## config.mk

```make
export PLATFORM = asap7
export DESIGN_NAME = instr_encoder
export DESIGN_NICKNAME = d
export VERILOG_FILES = /design/src/rtl/instr_encoder.sv
export SDC_FILE = /design/constraint.sdc
export NUM_CORES = 1
export LEC_CHECK = 0
export BUFFER_PORTS_ARGS = -buffer_cell BUFx2_ASAP7_75t_R
export CAP_MARGIN = 20
export CORE_AREA = 1.5 1.5 14.4 20.9
export CORNER = WC
export CTS_CLUSTER_DIAMETER = 50
export CTS_CLUSTER_SIZE = 40
export DETAILED_ROUTE_END_ITERATION = 6
export DIE_AREA = 0 0 15.9 22.4
export PLACE_DENSITY = 0.84
export SYNTH_ARGS = -nofsm -noshare
export SYNTH_HDL_FRONTEND = slang
export SYNTH_SLANG_ARGS = --single-unit
export TNS_END_PERCENT = 1
```

## constraint.sdc

```tcl
# times in ps, capacitances in fF
create_clock -name clk -period 485 [get_ports clk]
set_input_delay 48.5 -clock clk [delete_from_list [all_inputs] [get_ports clk]]
set_output_delay 48.5 -clock clk [all_outputs]
set_load 1 [all_outputs]
```

## src/rtl/instr_encoder.sv

```systemverilog
// ---------------------------------------------------------------------------
// instr_encoder
//
// Sequential MIPS instruction encoder. Symbolic instructions (mnemonic ID plus
// register/immediate/target fields) are accepted over a valid/ready handshake,
// encoded combinationally into 32-bit machine words, buffered in a small FIFO
// and streamed to an instruction-memory load port with an auto-incrementing
// byte address.
//
// Mnemonic IDs: 0 add, 1 sub, 2 ori, 3 lw, 4 sw, 5 beq, 6 lui, 7 jal, 8 jr,
// 9 sll. IDs 10..15 are illegal.
//
// Optional feature macro: ENC_ILLEGAL_TRAP_EN
//   defined   : illegal mnemonics complete the handshake, are not pushed,
//               and set the sticky err flag.
//   undefined : illegal mnemonics encode as 32'h0 (nop) and are pushed.
//
// Parameters
//   DEPTH     : FIFO entries (power of two, >= 2)
//   BASE_ADDR : byte address of the first emitted word
//
// Ports
//   clk        in   1  clock, rising edge
//   reset      in   1  synchronous active-low reset
//   start      in   1  one-cycle pulse that begins a program
//   in_valid   in   1  instruction present
//   in_ready   out  1  encoder accepts this cycle
//   in_mnem    in   4  mnemonic ID
//   in_rs      in   5  rs field
//   in_rt      in   5  rt field
//   in_rd      in   5  rd field
//   in_shamt   in   5  shift amount
//   in_imm     in  16  immediate
//   in_target  in  26  jal target field
//   in_last    in   1  final instruction of the program
//   out_valid  out  1  word present on out_addr/out_wdata
//   out_ready  in   1  load port consumes the word
//   out_addr   out 32  byte address of the current word
//   out_wdata  out 32  encoded word (FIFO head)
//   done       out  1  program fully emitted
//   err        out  1  sticky illegal-mnemonic flag
//   count      out 16  words emitted since start (wraps)
//
// FSM states
//   state | meaning
//   IDLE  | after reset, waiting for start
//   RUN   | accepting instructions and emitting words
//   DONE  | last instruction accepted and FIFO drained
// ---------------------------------------------------------------------------
module instr_encoder #(
  parameter int          DEPTH     = 4,
  parameter logic [31:0] BASE_ADDR = 32'h0000_3000
) (
  input  logic        clk,
  input  logic        reset,
  input  logic        start,
  input  logic        in_valid,
  output logic        in_ready,
  input  logic [3:0]  in_mnem,
  input  logic [4:0]  in_rs,
  input  logic [4:0]  in_rt,
  input  logic [4:0]  in_rd,
  input  logic [4:0]  in_shamt,
  input  logic [15:0] in_imm,
  input  logic [25:0] in_target,
  input  logic        in_last,
  output logic        out_valid,
  input  logic        out_ready,
  output logic [31:0] out_addr,
  output logic [31:0] out_wdata,
  output logic        done,
  output logic        err,
  output logic [15:0] count
);

  localparam int AW = (DEPTH > 1) ? $clog2(DEPTH) : 1;
  localparam logic [AW:0]   LP_FULL  = DEPTH[AW:0];
  localparam logic [AW:0]   LP_ONE   = {{AW{1'b0}}, 1'b1};
  localparam logic [AW-1:0] LP_PINC  = {{(AW-1){1'b0}}, 1'b1};

  // Mnemonic IDs
  localparam logic [3:0] M_ADD = 4'd0;
  localparam logic [3:0] M_SUB = 4'd1;
  localparam logic [3:0] M_ORI = 4'd2;
  localparam logic [3:0] M_LW  = 4'd3;
  localparam logic [3:0] M_SW  = 4'd4;
  localparam logic [3:0] M_BEQ = 4'd5;
  localparam logic [3:0] M_LUI = 4'd6;
  localparam logic [3:0] M_JAL = 4'd7;
  localparam logic [3:0] M_JR  = 4'd8;
  localparam logic [3:0] M_SLL = 4'd9;

  // Opcodes and function codes
  localparam logic [5:0] OP_RTYPE = 6'h00;
  localparam logic [5:0] OP_ORI   = 6'h0D;
  localparam logic [5:0] OP_LW    = 6'h23;
  localparam logic [5:0] OP_SW    = 6'h2B;
  localparam logic [5:0] OP_BEQ   = 6'h04;
  localparam logic [5:0] OP_LUI   = 6'h0F;
  localparam logic [5:0] OP_JAL   = 6'h03;
  localparam logic [5:0] FN_ADD   = 6'h20;
  localparam logic [5:0] FN_SUB   = 6'h22;
  localparam logic [5:0] FN_JR    = 6'h08;
  localparam logic [5:0] FN_SLL   = 6'h00;

  typedef enum logic [1:0] {
    IDLE = 2'd0,
    RUN  = 2'd1,
    DONE = 2'd2
  } state_t;

  state_t        r_state;
  state_t        w_state_nxt;

  logic [31:0]   r_mem [DEPTH];
  logic [AW-1:0] r_wr_ptr;
  logic [AW-1:0] r_rd_ptr;
  logic [AW:0]   r_occ;
  logic [31:0]   r_addr;
  logic [15:0]   r_count;
  logic          r_err;
  logic          r_last_seen;

  logic [31:0]   w_word;
  logic          w_empty;
  logic          w_full;
  logic          w_acc;
  logic          w_trap;
  logic          w_push;
  logic          w_pop;
  logic          w_start_ok;

  // -------------------------------------------------------------------------
  // Combinational encoder; unused fields are forced to zero.
  // -------------------------------------------------------------------------
  always_comb begin
    w_word = 32'h0000_0000;
    case (in_mnem)
      M_ADD: w_word = {OP_RTYPE, in_rs, in_rt, in_rd, 5'd0, FN_ADD};
      M_SUB: w_word = {OP_RTYPE, in_rs, in_rt, in_rd, 5'd0, FN_SUB};
      M_ORI: w_word = {OP_ORI, in_rs, in_rt, in_imm};
      M_LW:  w_word = {OP_LW,  in_rs, in_rt, in_imm};
      M_SW:  w_word = {OP_SW,  in_rs, in_rt, in_imm};
      M_BEQ: w_word = {OP_BEQ, in_rs, in_rt, in_imm};
      M_LUI: w_word = {OP_LUI, 5'd0, in_rt, in_imm};
      M_JAL: w_word = {OP_JAL, in_target};
      M_JR:  w_word = {OP_RTYPE, in_rs, 15'd0, FN_JR};
      M_SLL: w_word = {OP_RTYPE, 5'd0, in_rt, in_rd, in_shamt, FN_SLL};
      default: w_word = 32'h0000_0000;
    endcase
  end

  // -------------------------------------------------------------------------
  // Handshakes
  // -------------------------------------------------------------------------
  assign w_empty  = (r_occ == '0);
  assign w_full   = (r_occ == LP_FULL);
  assign in_ready = (r_state == RUN) && !w_full && !r_last_seen;
  assign w_acc    = in_valid && in_ready;
  assign w_pop    = !w_empty && out_ready;

`ifdef ENC_ILLEGAL_TRAP_EN
  logic w_legal;
  assign w_legal = (in_mnem <= M_SLL);
  // Illegal instructions complete the handshake but never reach the FIFO.
  assign w_trap  = w_acc && !w_legal;
`else
  assign w_trap  = 1'b0;
`endif

  assign w_push     = w_acc && !w_trap;
  assign w_start_ok = start && (r_state != RUN);

  // -------------------------------------------------------------------------
  // FSM
  // -------------------------------------------------------------------------
  always_ff @(posedge clk) begin
    if (!reset) begin
      r_state <= IDLE;
    end else begin
      r_state <= w_state_nxt;
    end
  end

  always_comb begin
    w_state_nxt = r_state;
    case (r_state)
      IDLE: begin
        if (start) w_state_nxt = RUN;
      end
      RUN: begin
        // Enter DONE right after the pop that drains the FIFO, or straight
        // away if the FIFO is already empty once the last instruction is in.
        // No push can coincide here because in_ready is low after last.
        if (r_last_seen && (w_empty || (r_occ == LP_ONE && w_pop))) begin
          w_state_nxt = DONE;
        end
      end
      DONE: begin
        if (start) w_state_nxt = RUN;
      end
      default: w_state_nxt = IDLE;
    endcase
  end

  // -------------------------------------------------------------------------
  // FIFO storage and pointers
  // -------------------------------------------------------------------------
  always_ff @(posedge clk) begin
    if (w_push) begin
      r_mem[r_wr_ptr] <= w_word;
    end
  end

  always_ff @(posedge clk) begin
    if (!reset) begin
      r_wr_ptr <= '0;
      r_rd_ptr <= '0;
      r_occ    <= '0;
    end else begin
      if (w_push) r_wr_ptr <= r_wr_ptr + LP_PINC;
      if (w_pop)  r_rd_ptr <= r_rd_ptr + LP_PINC;
      case ({w_push, w_pop})
        2'b10:   r_occ <= r_occ + LP_ONE;
        2'b01:   r_occ <= r_occ - LP_ONE;
        default: r_occ <= r_occ;
      endcase
    end
  end

  // -------------------------------------------------------------------------
  // Address, count, flags
  // -------------------------------------------------------------------------
  always_ff @(posedge clk) begin
    if (!reset) begin
      r_addr      <= BASE_ADDR;
      r_count     <= 16'd0;
      r_err       <= 1'b0;
      r_last_seen <= 1'b0;
    end else if (w_start_ok) begin
      r_addr      <= BASE_ADDR;
      r_count     <= 16'd0;
      r_err       <= 1'b0;
      r_last_seen <= 1'b0;
    end else begin
      if (w_pop) begin
        r_addr  <= r_addr + 32'd4;
        r_count <= r_count + 16'd1;
      end
      if (w_trap) begin
        r_err <= 1'b1;
      end
      if (w_acc && in_last) begin
        r_last_seen <= 1'b1;
      end
    end
  end

  // -------------------------------------------------------------------------
  // Outputs
  // -------------------------------------------------------------------------
  assign out_valid = !w_empty;
  // Mask the stale head so an empty FIFO always presents zero.
  assign out_wdata = w_empty ? 32'h0000_0000 : r_mem[r_rd_ptr];
  assign out_addr  = r_addr;
  assign count     = r_count;
  assign err       = r_err;
  assign done      = (r_state == DONE);

endmodule

```

[After elaboration in Yosys (flattened, before gate mapping)]
Memories as Yosys holds them, arrays and structs flattened. A register that Yosys moved wholly into a read port is not among the register bits.
Cells that the tools add are included.
Storage, ports and cells
  register bits after elaboration: 58
  bits in writable memories: 128
  output and inout port bits: 84
  memories: 1
  word-level logic and storage cells: 62
  input port bits: 72
Memories
  r_mem: depth 4, bits a word 32, rd ports 1, clocked after memory_dff 1, write ports 1, line 115  | logic [31:0] r_mem [DEPTH];
Operators by class
  $add $sub $neg: 6
  eq/ne operators: 18
  reductions and logical operators: 19
  muxes and demuxes: 10
  bitwise operators: 1
Operators by type and width (number)
  32-bit one-hot mux with 10 select lines: 1
  32-bit by 3-bit adder with 32-bit output (second input constant): 1
  32-bit two-way mux: 1
  16-bit by 1-bit adder with 16-bit output (second input constant): 1
  4-bit by 3-bit == test with 1-bit output (second input constant): 4
  4-bit by 2-bit == test with 1-bit output (second input constant): 2
  4-bit == test (second input constant): 2
  1-bit logical AND: 8
  2-bit two-way mux: 4
  2-bit by 1-bit != test with 1-bit output (second input constant): 3
  3-bit one-hot mux with 2 select lines: 1
  2-bit by 1-bit adder with 2-bit output (second input constant): 2
  2-bit by 1-bit == test with 1-bit output (second input constant): 2
  2-bit == test (second input constant): 2
  4-bit by 1-bit == test with 1-bit output (second input constant): 1
  4-bit zero test: 1
  2-bit one-hot mux with 2 select lines: 1
  2-bit OR reduction: 2
  3-bit by 1-bit adder with 3-bit output (second input constant): 1
  3-bit by 1-bit == test with 1-bit output (second input constant): 1
  3-bit == test (second input constant): 1
  1-bit zero test: 3
  3-bit zero test: 1
  3-bit by 1-bit subtractor with 3-bit output (second input constant): 1
  6 further kinds: 7

[Logic depth before layout (Yosys ltp)]
Gate-level depths: netlist (run 1).
  depth after elaboration: 8
  mapped depth: 7
  depth with buffers taken out: 6

[Least setup slack after synthesis (run 1)]
OpenSTA, ideal clock, no wires.
  path type: register -> register
  start point: register r_count[1], in the netlist count[1]
  end point: register r_count[12], in the netlist count[12]
  data arrival time: 399.3 ps
  library setup time: 29.2 ps
  clock period less this slack: 428.4 ps
  slack: 56.6 ps
  required time: 455.8 ps
  stages on the path, launching flop included: 6
  buffers on the path: 0
  cells stage by stage: DFFHQNx1 OR4x1 OR4x2 OR4x1 OAI21x1 AND3x2
Between the ends
  cells in the longest elaborated chain, start to end: 1
RTL lines
  start: declaration: line 120  | logic [15:0] r_count;
  start signal: assignment: line 248  | r_count <= r_count + 16'd1;
  16-bit by 1-bit adder with 16-bit output: line 248
Every way passes these cells.
A chain may end at the register's enable or synchronous reset.

==> flow_metrics.tcl, run 1 <==
set metrics [dict create \
    synth_cells 1057 \
    fp.coreArea_um2 246 \
    clock_path_buffers 2 \
    grt_overflow_total 0 \
    io_buffers 151 \
    area_growth_pct 18.5 \
    yosysSeqAreaShare_pct 39.8 \
    power.switching_uw 282 \
    cp_max_fo 9 \
    routed_via_density 7.04 \
    irDropWorstVdd_uv 2390 \
    synthTopCellsByArea "DFFHQNx1 40%, NAND2x1 13%, OA21x2 13%" \
    grt_pass1_wl_um 4440 \
    clock-root-buffer "BUFx4" \
    ys.flop_type "DFFHQNx1" \
    wl_per_cell_um 2.03 \
    fin_ws_ps -15.7 \
    die-area_um2 356 \
    ff_latch_area_um2 53.1 \
    dr_wl_m4_um 288 \
    clock-sinks 182 \
    worst_slew_pin_slew_ps 203 \
    die_h_um 22.4 \
    synth-seq-cells 182 \
    whs_ps 5.37 \
    setup_viol 31 \
    clk_pin_slew_ps 25 \
    violations "negative setup slack" \
    final_common_cell "NAND2x1" \
    drtIter0Drc 187 \
    max_slew_margin_pct 36.4 \
    start_kind "register" \
    r2r_setup_slack_ps 24 \
    wl_m2_um 976 \
    finalHoldViolCount 0 \
    ys_async_sr_fraction_pct 0 \
    finalSetupTns_ps -276 \
    fin_skew_ps 8.47 \
    p_int_uw 800 \
    max_freq_ghz 2.00 \
    gp_congestion 0.558 \
    grt_usage_pct 9.51 \
    clkPwrFrac_pct 27.0 \
    ios 156 \
    clkLatencyLatePin_ps 127 \
    dr_wl_m3_um 1480 \
    die_w_um 15.9 \
    slew_violations 0 \
    synth_top_cell_by_area "DFFHQNx1" \
    finalCritPeriodShare_pct 103 \
    synth.distinct_cells 33 \
    final_cell_mix "202 x NAND2x1, 187 x BUFx2, 181 x DFFHQNx1" \
    synth.avg_cell_area_um2 0.126 \
    first_pass_iters 4 \
    layout-drive-gt1-share_pct 46.5 \
    ys.warnings.count 1 \
    final_util_pct 64.1 \
    seqPwrFrac_pct 47.0 \
    crit_required_ps 437 \
    multi_input_area_um2 68.9 \
    cp_data_arrival_time_ps 452 \
    nNetsFinal 1315 \
    vias 9836 \
    endpoint_kind "output pin" \
    drcViolationCount 0 \
    start_util_pct 54.1 \
    synth_top_area_share_pct 39.8 \
    cts_tree "done" \
    p_per_area_nw_per_um2 6870 \
    cts_buffers 17 \
    leakagePower_uw 2.08 \
    crit_type "reg2out" \
    routed_wl_um 2840 \
    worstHoldPathType "in2reg" \
    grt_max_degree 63 \
    htree_levels 4 \
    fp-row-count 71 \
    syn-cell-area_um2 133 \
    fin_crit_ps 501 \
    top_layer "M5" \
    rsz0062_at_grt "true" \
    combPwrFrac_pct 26.0 \
    antenna_cells 0 \
    status "finished with violations" \
    final_antenna_net_count 0 \
    hpwl_um 1980 \
    grt_pass1_vias 9155 \
    nFillCells 1275 \
    swShare_pct 26.0 \
    max-cap-violations 0 \
]
[per-stage QoR]
| stage | std cells | setup slack, ps | power, uW | instance area, um2 |
|---|---|---|---|---|
| 6_report | 1397 | -15.7 | 1080 | 158 |
| 5_1_grt | 1397 | -29.9 | 1110 | 158 |
| 4_1_cts | 1390 | -16.4 | 1090 | 157 |
| 3_5_place_dp | 1322 | 39.4 | 791 | 147 |
| 3_3_place_gp | 1322 | 45.6 | 787 | 147 |
| 2_1_floorplan | 1060 | 56.6 | 746 | 133 |
[routing by layer]
metal | track usage, % | vias up
M6 | 0 | 0
M5 | 2.73 | 0
M4 | 3.45 | 90
M1 | - | 3879
M2 | 19.3 | 5320
M7 | 0 | -
M3 | 20.6 | 547
[path summary, 6_finish.rpt]
| path | to | depth (start not counted) | start |
|---|---|---|---|
| max reg2reg | r_mem[2][19] | 6 | r_last_seen |
| min | r_mem[3][23] | 3 | in_rs[2] |
| max | out_wdata[27] | 5 | register |
| min reg2reg | register | 2 | r_rd_ptr[0] |
[worst max-delay path, cell delays in order (launching register included)]
cell and delay (ps):
DFFHQNx3 119, BUFx12f 45, BUFx10 41, OA211x2 50, OA21x2 40, BUFx3 29
[power groups by stage]
stage               Clock, uW  Sequential, uW  Combinational (uW)
global route              305             514                 296
CTS                       294             510                 281
global placement            0             521                 266
detailed placement          0             521                 270
finish                    292             510                 282
floorplan                   0             516                 230
[what timing repair did]
item / CTS / global route
setup buffers: 4 / 0
cloned: 5 / 1
endpoints found under the setup margin: 32 / 31
resized for setup: 57 / 4
hold buffers: 28 / 6
pin swaps: 23 / 2
endpoints found under the hold margin: 54 / 12
[cells in the mapped netlist (2+ instances only)]
cell type    n
BUFx3       13
OA211x2     68
NAND2x1    202
OR4x2        2
OA21x2     166
INVx1      126
AND3x1      31
OR4x1       29
AO21x1       8
AND3x2       3
OR2x2       11
OAI21x1     11
DFFHQNx1   182
NOR2x1       7
OR5x1        9
AO22x1      14
OR3x1       32
XNOR2x1     15
AO222x2     10
AOI21x1      2
BUFx2       58
AND2x2      34
XNOR2x2     14
[flip-flops by register name (all words and copies together), names as in the netlist, named ones only]
signal and flops:
r_rd_ptr 2, out_addr 30, r_state 2, r_occ 3, r_mem 124, r_last_seen 1
r_wr_ptr 2, count 16
[logic make-up (layout without fill, tap and decap cells)]
kind of cell	Yosys count	after routing	synth area share, %
AO/OA/AOI/OAI	281	281	23.3
XOR/XNOR	30	30	3.78
buffers and inverters	200	395	8.51
flip-flops	182	182	39.8
other	1	4	0.0328
AND/OR/NAND/NOR	363	363	24.5
[layout make-up]
type / count / area share (%)
inverter: 127 / 3.54
timing repair buffer: 237 / 13.0
multi-input combinational: 674 / 43.6
tap: 142 / 2.62
clock buffer: 24 / 2.96
sequential: 182 / 33.6
tie: 4 / 0.111
clock inverter: 7 / 0.554
No activity file was read; power rests on OpenSTA's default activity.
==> run 2, diff against run 1 <==
--- a/config.mk
+++ b/config.mk
@@ -7,13 +7,15 @@
 export LEC_CHECK = 0
 export BUFFER_PORTS_ARGS = -buffer_cell BUFx2_ASAP7_75t_R
 export CAP_MARGIN = 20
-export CORE_AREA = 1.5 1.5 14.4 20.9
+export CORE_AREA = 1.5 1.5 17.2 17.4
 export CORNER = WC
 export CTS_CLUSTER_DIAMETER = 50
 export CTS_CLUSTER_SIZE = 40
 export DETAILED_ROUTE_END_ITERATION = 6
-export DIE_AREA = 0 0 15.9 22.4
+export DIE_AREA = 0 0 18.7 18.9
+export GPL_TIMING_DRIVEN = 1
 export PLACE_DENSITY = 0.84
+export SLEW_MARGIN = 20
 export SYNTH_ARGS = -nofsm -noshare
 export SYNTH_HDL_FRONTEND = slang
 export SYNTH_SLANG_ARGS = --single-unit
==> run 2 against run 1 <==
The run still ends with negative setup slack unresolved. Clock-buffer cell count fell by 5. Cell count down 2.6%. Utilization hardly changed. Die area shrank 0.77%. Setup slack got worse by 1.5 ps. Largest cell class unchanged. Sequential power is essentially flat. Via count shrank 2.2%. Flip-flop and latch count is the same.
==> flow_metrics.tcl, run 2 (same netlist as run 1, synthesis figures left out) <==
set metrics [dict create \
    wl_m2_um 1020 \
    max_slew_margin_pct 47.6 \
    die-area_um2 353 \
    vias 9623 \
    endpoint_kind "output pin" \
    dr_wl_m3_um 1310 \
    nFillCells 1221 \
    cp_max_fo 25 \
    slowest_stage "DFFHQNx3" \
    max_freq_ghz 1.99 \
    setup_viol 31 \
    worstHoldPathType "in2reg" \
    critPathTopFamily "flip-flops" \
    max-cap-violations 0 \
    grt_max_degree 63 \
    p_per_area_nw_per_um2 6910 \
    rsz0062_at_grt "true" \
    hpwl_um 1820 \
    gp_congestion 0.536 \
    die_w_um 18.7 \
    start_kind "register" \
    leakagePower_uw 2.04 \
    first_pass_iters 4 \
    ios 156 \
    drcViolationCount 0 \
    dr_wl_m4_um 275 \
    fp.coreArea_um2 245 \
    violations "negative setup slack" \
    critPathBufInv 3 \
    final_area_um2 157 \
    fin_ws_ps -17.2 \
    area_growth_pct 18.1 \
    worst_slew_pin_slew_ps 168 \
    placed_area_um2 145 \
    p_int_uw 789 \
    slew_violations 0 \
    die_h_um 18.9 \
    start_util_pct 54.3 \
    crit_type "reg2out" \
    clk_pin_slew_ps 27 \
    grt_overflow_total 0 \
    grt_pass1_vias 8873 \
    antenna_cells 0 \
    cts_buffers 17 \
    clkPwrFrac_pct 27.6 \
    finalHoldViolCount 0 \
    grt_pass1_wl_um 4340 \
    final_common_cell "NAND2x1" \
    final_cell_mix "200 x NAND2x1, 189 x BUFx2, 181 x DFFHQNx1" \
    clock_path_buffers 2 \
    fin_skew_ps 8.95 \
    clock-root-buffer "BUFx4" \
    cp_cell_sequence "BUFx12f, BUFx12f, NAND2x1, OA211x2, OA21x2, BUFx3" \
    crit_required_ps 437 \
    largest_register "r_mem" \
    swShare_pct 27.2 \
    power.switching_uw 296 \
    grt_usage_pct 9.15 \
    fin_crit_ps 502 \
    combPwrFrac_pct 25.6 \
    drtIter0Drc 218 \
    nNetsFinal 1304 \
    io_buffers 151 \
    cp_data_arrival_time_ps 454 \
    layout-drive-gt1-share_pct 46.2 \
    htree_levels 4 \
    finalCritPeriodShare_pct 104 \
    final_antenna_net_count 0 \
    clock-sinks 182 \
    routed_via_density 7.07 \
    seqPwrFrac_pct 46.8 \
    fp-row-count 58 \
    final_util_pct 64.1 \
    crit_path_frequent_cell "BUFx12f" \
    status "finished with violations" \
    slowest_delay_ps 120 \
    largest_register_ffs 124 \
    irDropWorstVdd_uv 3440 \
    routed_wl_um 2690 \
    wl_per_cell_um 1.98 \
    cts_tree "done" \
    clkLatencyLatePin_ps 126 \
]
[run 2: changes by cell type in the layout (fill, tap and decap cells not counted), sizes merged]
cell	previous run	this run
BUF	261	245
CKINVDC	1	8
INV	133	132
[run 2: metrics by stage]
stage	hold slack, ps	setup slack, ps	instances	power [uW]	TNS, ps
2_1_floorplan	84.1	56.6	1060	746	0
3_3_place_gp	97.0	48.9	1284	783	0
3_5_place_dp	96.8	47.2	1284	787	0
4_1_cts	0.0202	-17.4	1346	1090	-439
5_1_grt	0.102	-33.7	1361	1120	-858
6_report	4.24	-17.2	1361	1090	-410
[run 2: area by class of cell]
cell class	instances	area (um2)	area share, %
well taps	116	3.38	2.15
clock buffers	19	4.01	2.55
multi-input cells	674	69.0	43.9
repair buffers	226	19.0	12.1
flip-flops and latches	182	53.1	33.8
tie cells	4	0.175	0.111
inverters	127	5.58	3.55
clock inverters	13	3.08	1.96
[run 2: what timing repair did]
action,CTS,global route
setup endpoints to repair,32,32
gates cloned,3,0
pin swaps,24,5
setup buffers,4,2
resized for setup,40,5
endpoints found under the hold margin,40,29
hold buffers,23,13
[run 2: per-layer routing]
layer,GRT usage (%),share of wire [%],vias up
M1,-,-,3862
M2,21.1,38,5140
M3,18.4,49,530
M4,3.07,10,91
M5,2.00,3.0,0
M6,0,0,0
M7,0,0,-
[run 2: worst paths after layout]
| check | end | depth (start not counted) | startpoint | slack, ps |
|---|---|---|---|---|
| worst max-delay path | out_wdata[10] | 6 | register | -17 |
| worst min-delay path | r_mem[2][20] | 3 | in_target[20] | 4 |
| worst max register to register | r_mem[0][16] | 6 | r_last_seen | 33 |
| worst min register to register | r_mem[2][20] | 2 | r_mem[2][20] | 98 |
[run 2: worst reg2reg max path, stage delays in order, from the launching register on]
cell      delay (ps)
DFFHQNx1          83
INVx1             31
OR3x1             67
OR5x1             83
BUFx6f            67
NAND2x1           59
OA21x2            38
[run 2: power groups by stage]
stage / Sequential, uW / Clock (uW) / Combinational, uW
2_1_floorplan: 516 / 0 / 230
3_3_place_gp: 520 / 0 / 264
3_5_place_dp: 520 / 0 / 267
4_1_cts: 509 / 302 / 276
5_1_grt: 513 / 313 / 293
6_report: 509 / 299 / 278
==> run 3, diff against run 2 <==
--- a/config.mk
+++ b/config.mk
@@ -7,14 +7,16 @@
 export LEC_CHECK = 0
 export BUFFER_PORTS_ARGS = -buffer_cell BUFx2_ASAP7_75t_R
 export CAP_MARGIN = 20
-export CORE_AREA = 1.5 1.5 17.2 17.4
+export CELL_PAD_IN_SITES_DETAIL_PLACEMENT = 1
+export CELL_PAD_IN_SITES_GLOBAL_PLACEMENT = 2
+export CORE_AREA = 1.5 1.5 20.6 20.8
 export CORNER = WC
 export CTS_CLUSTER_DIAMETER = 50
 export CTS_CLUSTER_SIZE = 40
 export DETAILED_ROUTE_END_ITERATION = 6
-export DIE_AREA = 0 0 18.7 18.9
+export DIE_AREA = 0 0 22.1 22.3
 export GPL_TIMING_DRIVEN = 1
-export PLACE_DENSITY = 0.84
+export PLACE_DENSITY = 0.87
 export SLEW_MARGIN = 20
 export SYNTH_ARGS = -nofsm -noshare
 export SYNTH_HDL_FRONTEND = slang
==> run 3 against run 2 <==
The run still ends with negative setup slack unresolved. Clock power up 4%. Critical path depth down 1. Clock-buffer cell count rose by 2. Combinational power up 1%. Sequential share of layout area shrank 0.29 points. First-iteration DRC count shrank 51%. Utilization shrank 21 points. Non-clock buffer count rose by 19. Worst hold slack improved by 1.4 ps. Setup slack worse by 1.2 ps. Largest cell class unchanged.
==> flow_metrics.tcl, run 3 (same netlist as run 1, synthesis figures left out) <==
set metrics [dict create \
    status "finished with violations" \
    violations "negative setup slack" \
    first_pass_iters 4 \
    largest_register_ffs 124 \
    multi_input_area_um2 68.9 \
    finalCritPeriodShare_pct 104 \
    slowest_delay_ps 120 \
    fp-row-count 71 \
    max_slew_margin_pct 42.4 \
    critPathBufInv 3 \
    setup_viol 31 \
    cts_tree "done" \
    antenna_cells 0 \
    dr_wl_m3_um 1450 \
    die_w_um 22.1 \
    ios 156 \
    irDropWorstVdd_uv 2420 \
    leakagePower_uw 2.06 \
    dp_worst_setup_slack_ps 38.4 \
    worstHoldPathType "in2reg" \
    die_h_um 22.3 \
    drtIter0Drc 107 \
    crit_required_ps 437 \
    cp_data_arrival_time_ps 455 \
    io_buffers 151 \
    grt_max_degree 63 \
    final_cell_mix "211 x BUFx2, 202 x NAND2x1, 181 x DFFHQNx1" \
    grt_pass1_vias 9237 \
    grt_usage_pct 7.26 \
    worst_slew_pin_slew_ps 184 \
    drcViolationCount 0 \
    start_kind "register" \
    finalHoldViolCount 0 \
    clkLatencyLatePin_ps 129 \
    critPathTopFamily "flip-flops" \
    clk_pin_slew_ps 27 \
    vias 9623 \
    dr_wl_m4_um 265 \
    cp_cell_sequence "BUFx6f, BUFx10, OA211x2, OA21x2, BUFx2" \
    max_freq_ghz 1.99 \
    fin_ws_ps -18.5 \
    grt_overflow_total 0 \
    clock_path_buffers 2 \
    clock-root-buffer "BUFx4" \
    rsz0062_at_grt "true" \
    cts_buffers 17 \
    clock-sinks 182 \
    ff_latch_area_um2 53.1 \
    final_antenna_net_count 0 \
    nNetsFinal 1323 \
    nFillCells 2334 \
    finalSetupTns_ps -433 \
    endpoint_kind "output pin" \
    layout-drive-gt1-share_pct 46.8 \
    largest_register "r_mem" \
    fin_skew_ps 8.52 \
    p_per_area_nw_per_um2 6940 \
    gp_congestion 0.536 \
    routed_wl_um 3070 \
    final_common_cell "BUFx2" \
    hpwl_um 2050 \
    die-area_um2 493 \
    wl_m2_um 1270 \
    grt_pass1_wl_um 4670 \
    start_util_pct 36.5 \
    fin_crit_ps 503 \
    routed_via_density 6.84 \
    power_uw 1100 \
    fp.coreArea_um2 365 \
    crit_type "reg2out" \
    cp_max_fo 15 \
    slew_violations 0 \
    wl_per_cell_um 2.18 \
    max-cap-violations 0 \
    area_growth_pct 19.1 \
    slowest_stage "DFFHQNx3" \
    htree_levels 4 \
]
## run 3: routing by layer
layer | track usage, % | vias to the layer above | part of all wire (%)
M7 | 0 | - | 0
M6 | 0 | 0 | 0
M5 | 1.88 | 0 | 2.6
M4 | 3.11 | 78 | 8.6
M3 | 14.1 | 370 | 47
M2 | 16.4 | 5274 | 41
M1 | - | 3901 | -
## run 3: timing repair
| item | in CTS | in global routing |
|---|---|---|
| setup endpoints to repair | 32 | 32 |
| pin swaps | 30 | 3 |
| gates cloned | 0 | 4 |
| endpoints found under the hold margin | 73 | 29 |
| hold buffers | 38 | 17 |
| resized for setup | 34 | 16 |
| setup buffers | 1 | 2 |
## run 3: area by class of cell
cell class | count | area share, %
clock inverters | 11 | 1.21
repair buffers | 245 | 12.8
multi-input cells | 674 | 43.4
clock buffers | 21 | 2.85
flip-flops and latches | 182 | 33.5
well taps | 142 | 2.61
tie cells | 4 | 0.110
inverters | 127 | 3.51
## run 3: per-stage QoR
stage / instance area [um2] / hold WS [ps] / std cells / utilization [%]
final: 159 / 5.68 / 1406 / 43.4
after global routing: 159 / -0.303 / 1406 / 43.4
after CTS: 156 / 0.404 / 1383 / 42.6
after detailed placement: 146 / 97.5 / 1312 / 39.9
after global placement: 146 / 97.3 / 1312 / 39.9
after floorplan: 133 / 84.1 / 1060 / -
## run 3: worst min-delay path, delay by kind of cell
kind	cells	cell delay, ps
AND/OR/NAND/NOR	3	74
buffers and inverters	1	32
## run 3: path summary, 6_finish.rpt
path              depth (start not counted)    startpoint      endpoint  slack (ps)
setup / recovery                          5      register  out_wdata[5]         -18
hold / removal                            4     out_ready      register           6
setup reg to reg                          6    r_state[1]  r_mem[3][24]          18
hold reg to reg                           2  r_mem[3][11]  r_mem[3][11]          98
## run 3: power breakdown
part / total, uW / internal [uW] / switching, uW
sequential: 508 / 458 / 49.9
clock: 311 / 167 / 144
combinational: 282 / 179 / 101
total: 1100 / 804 / 294
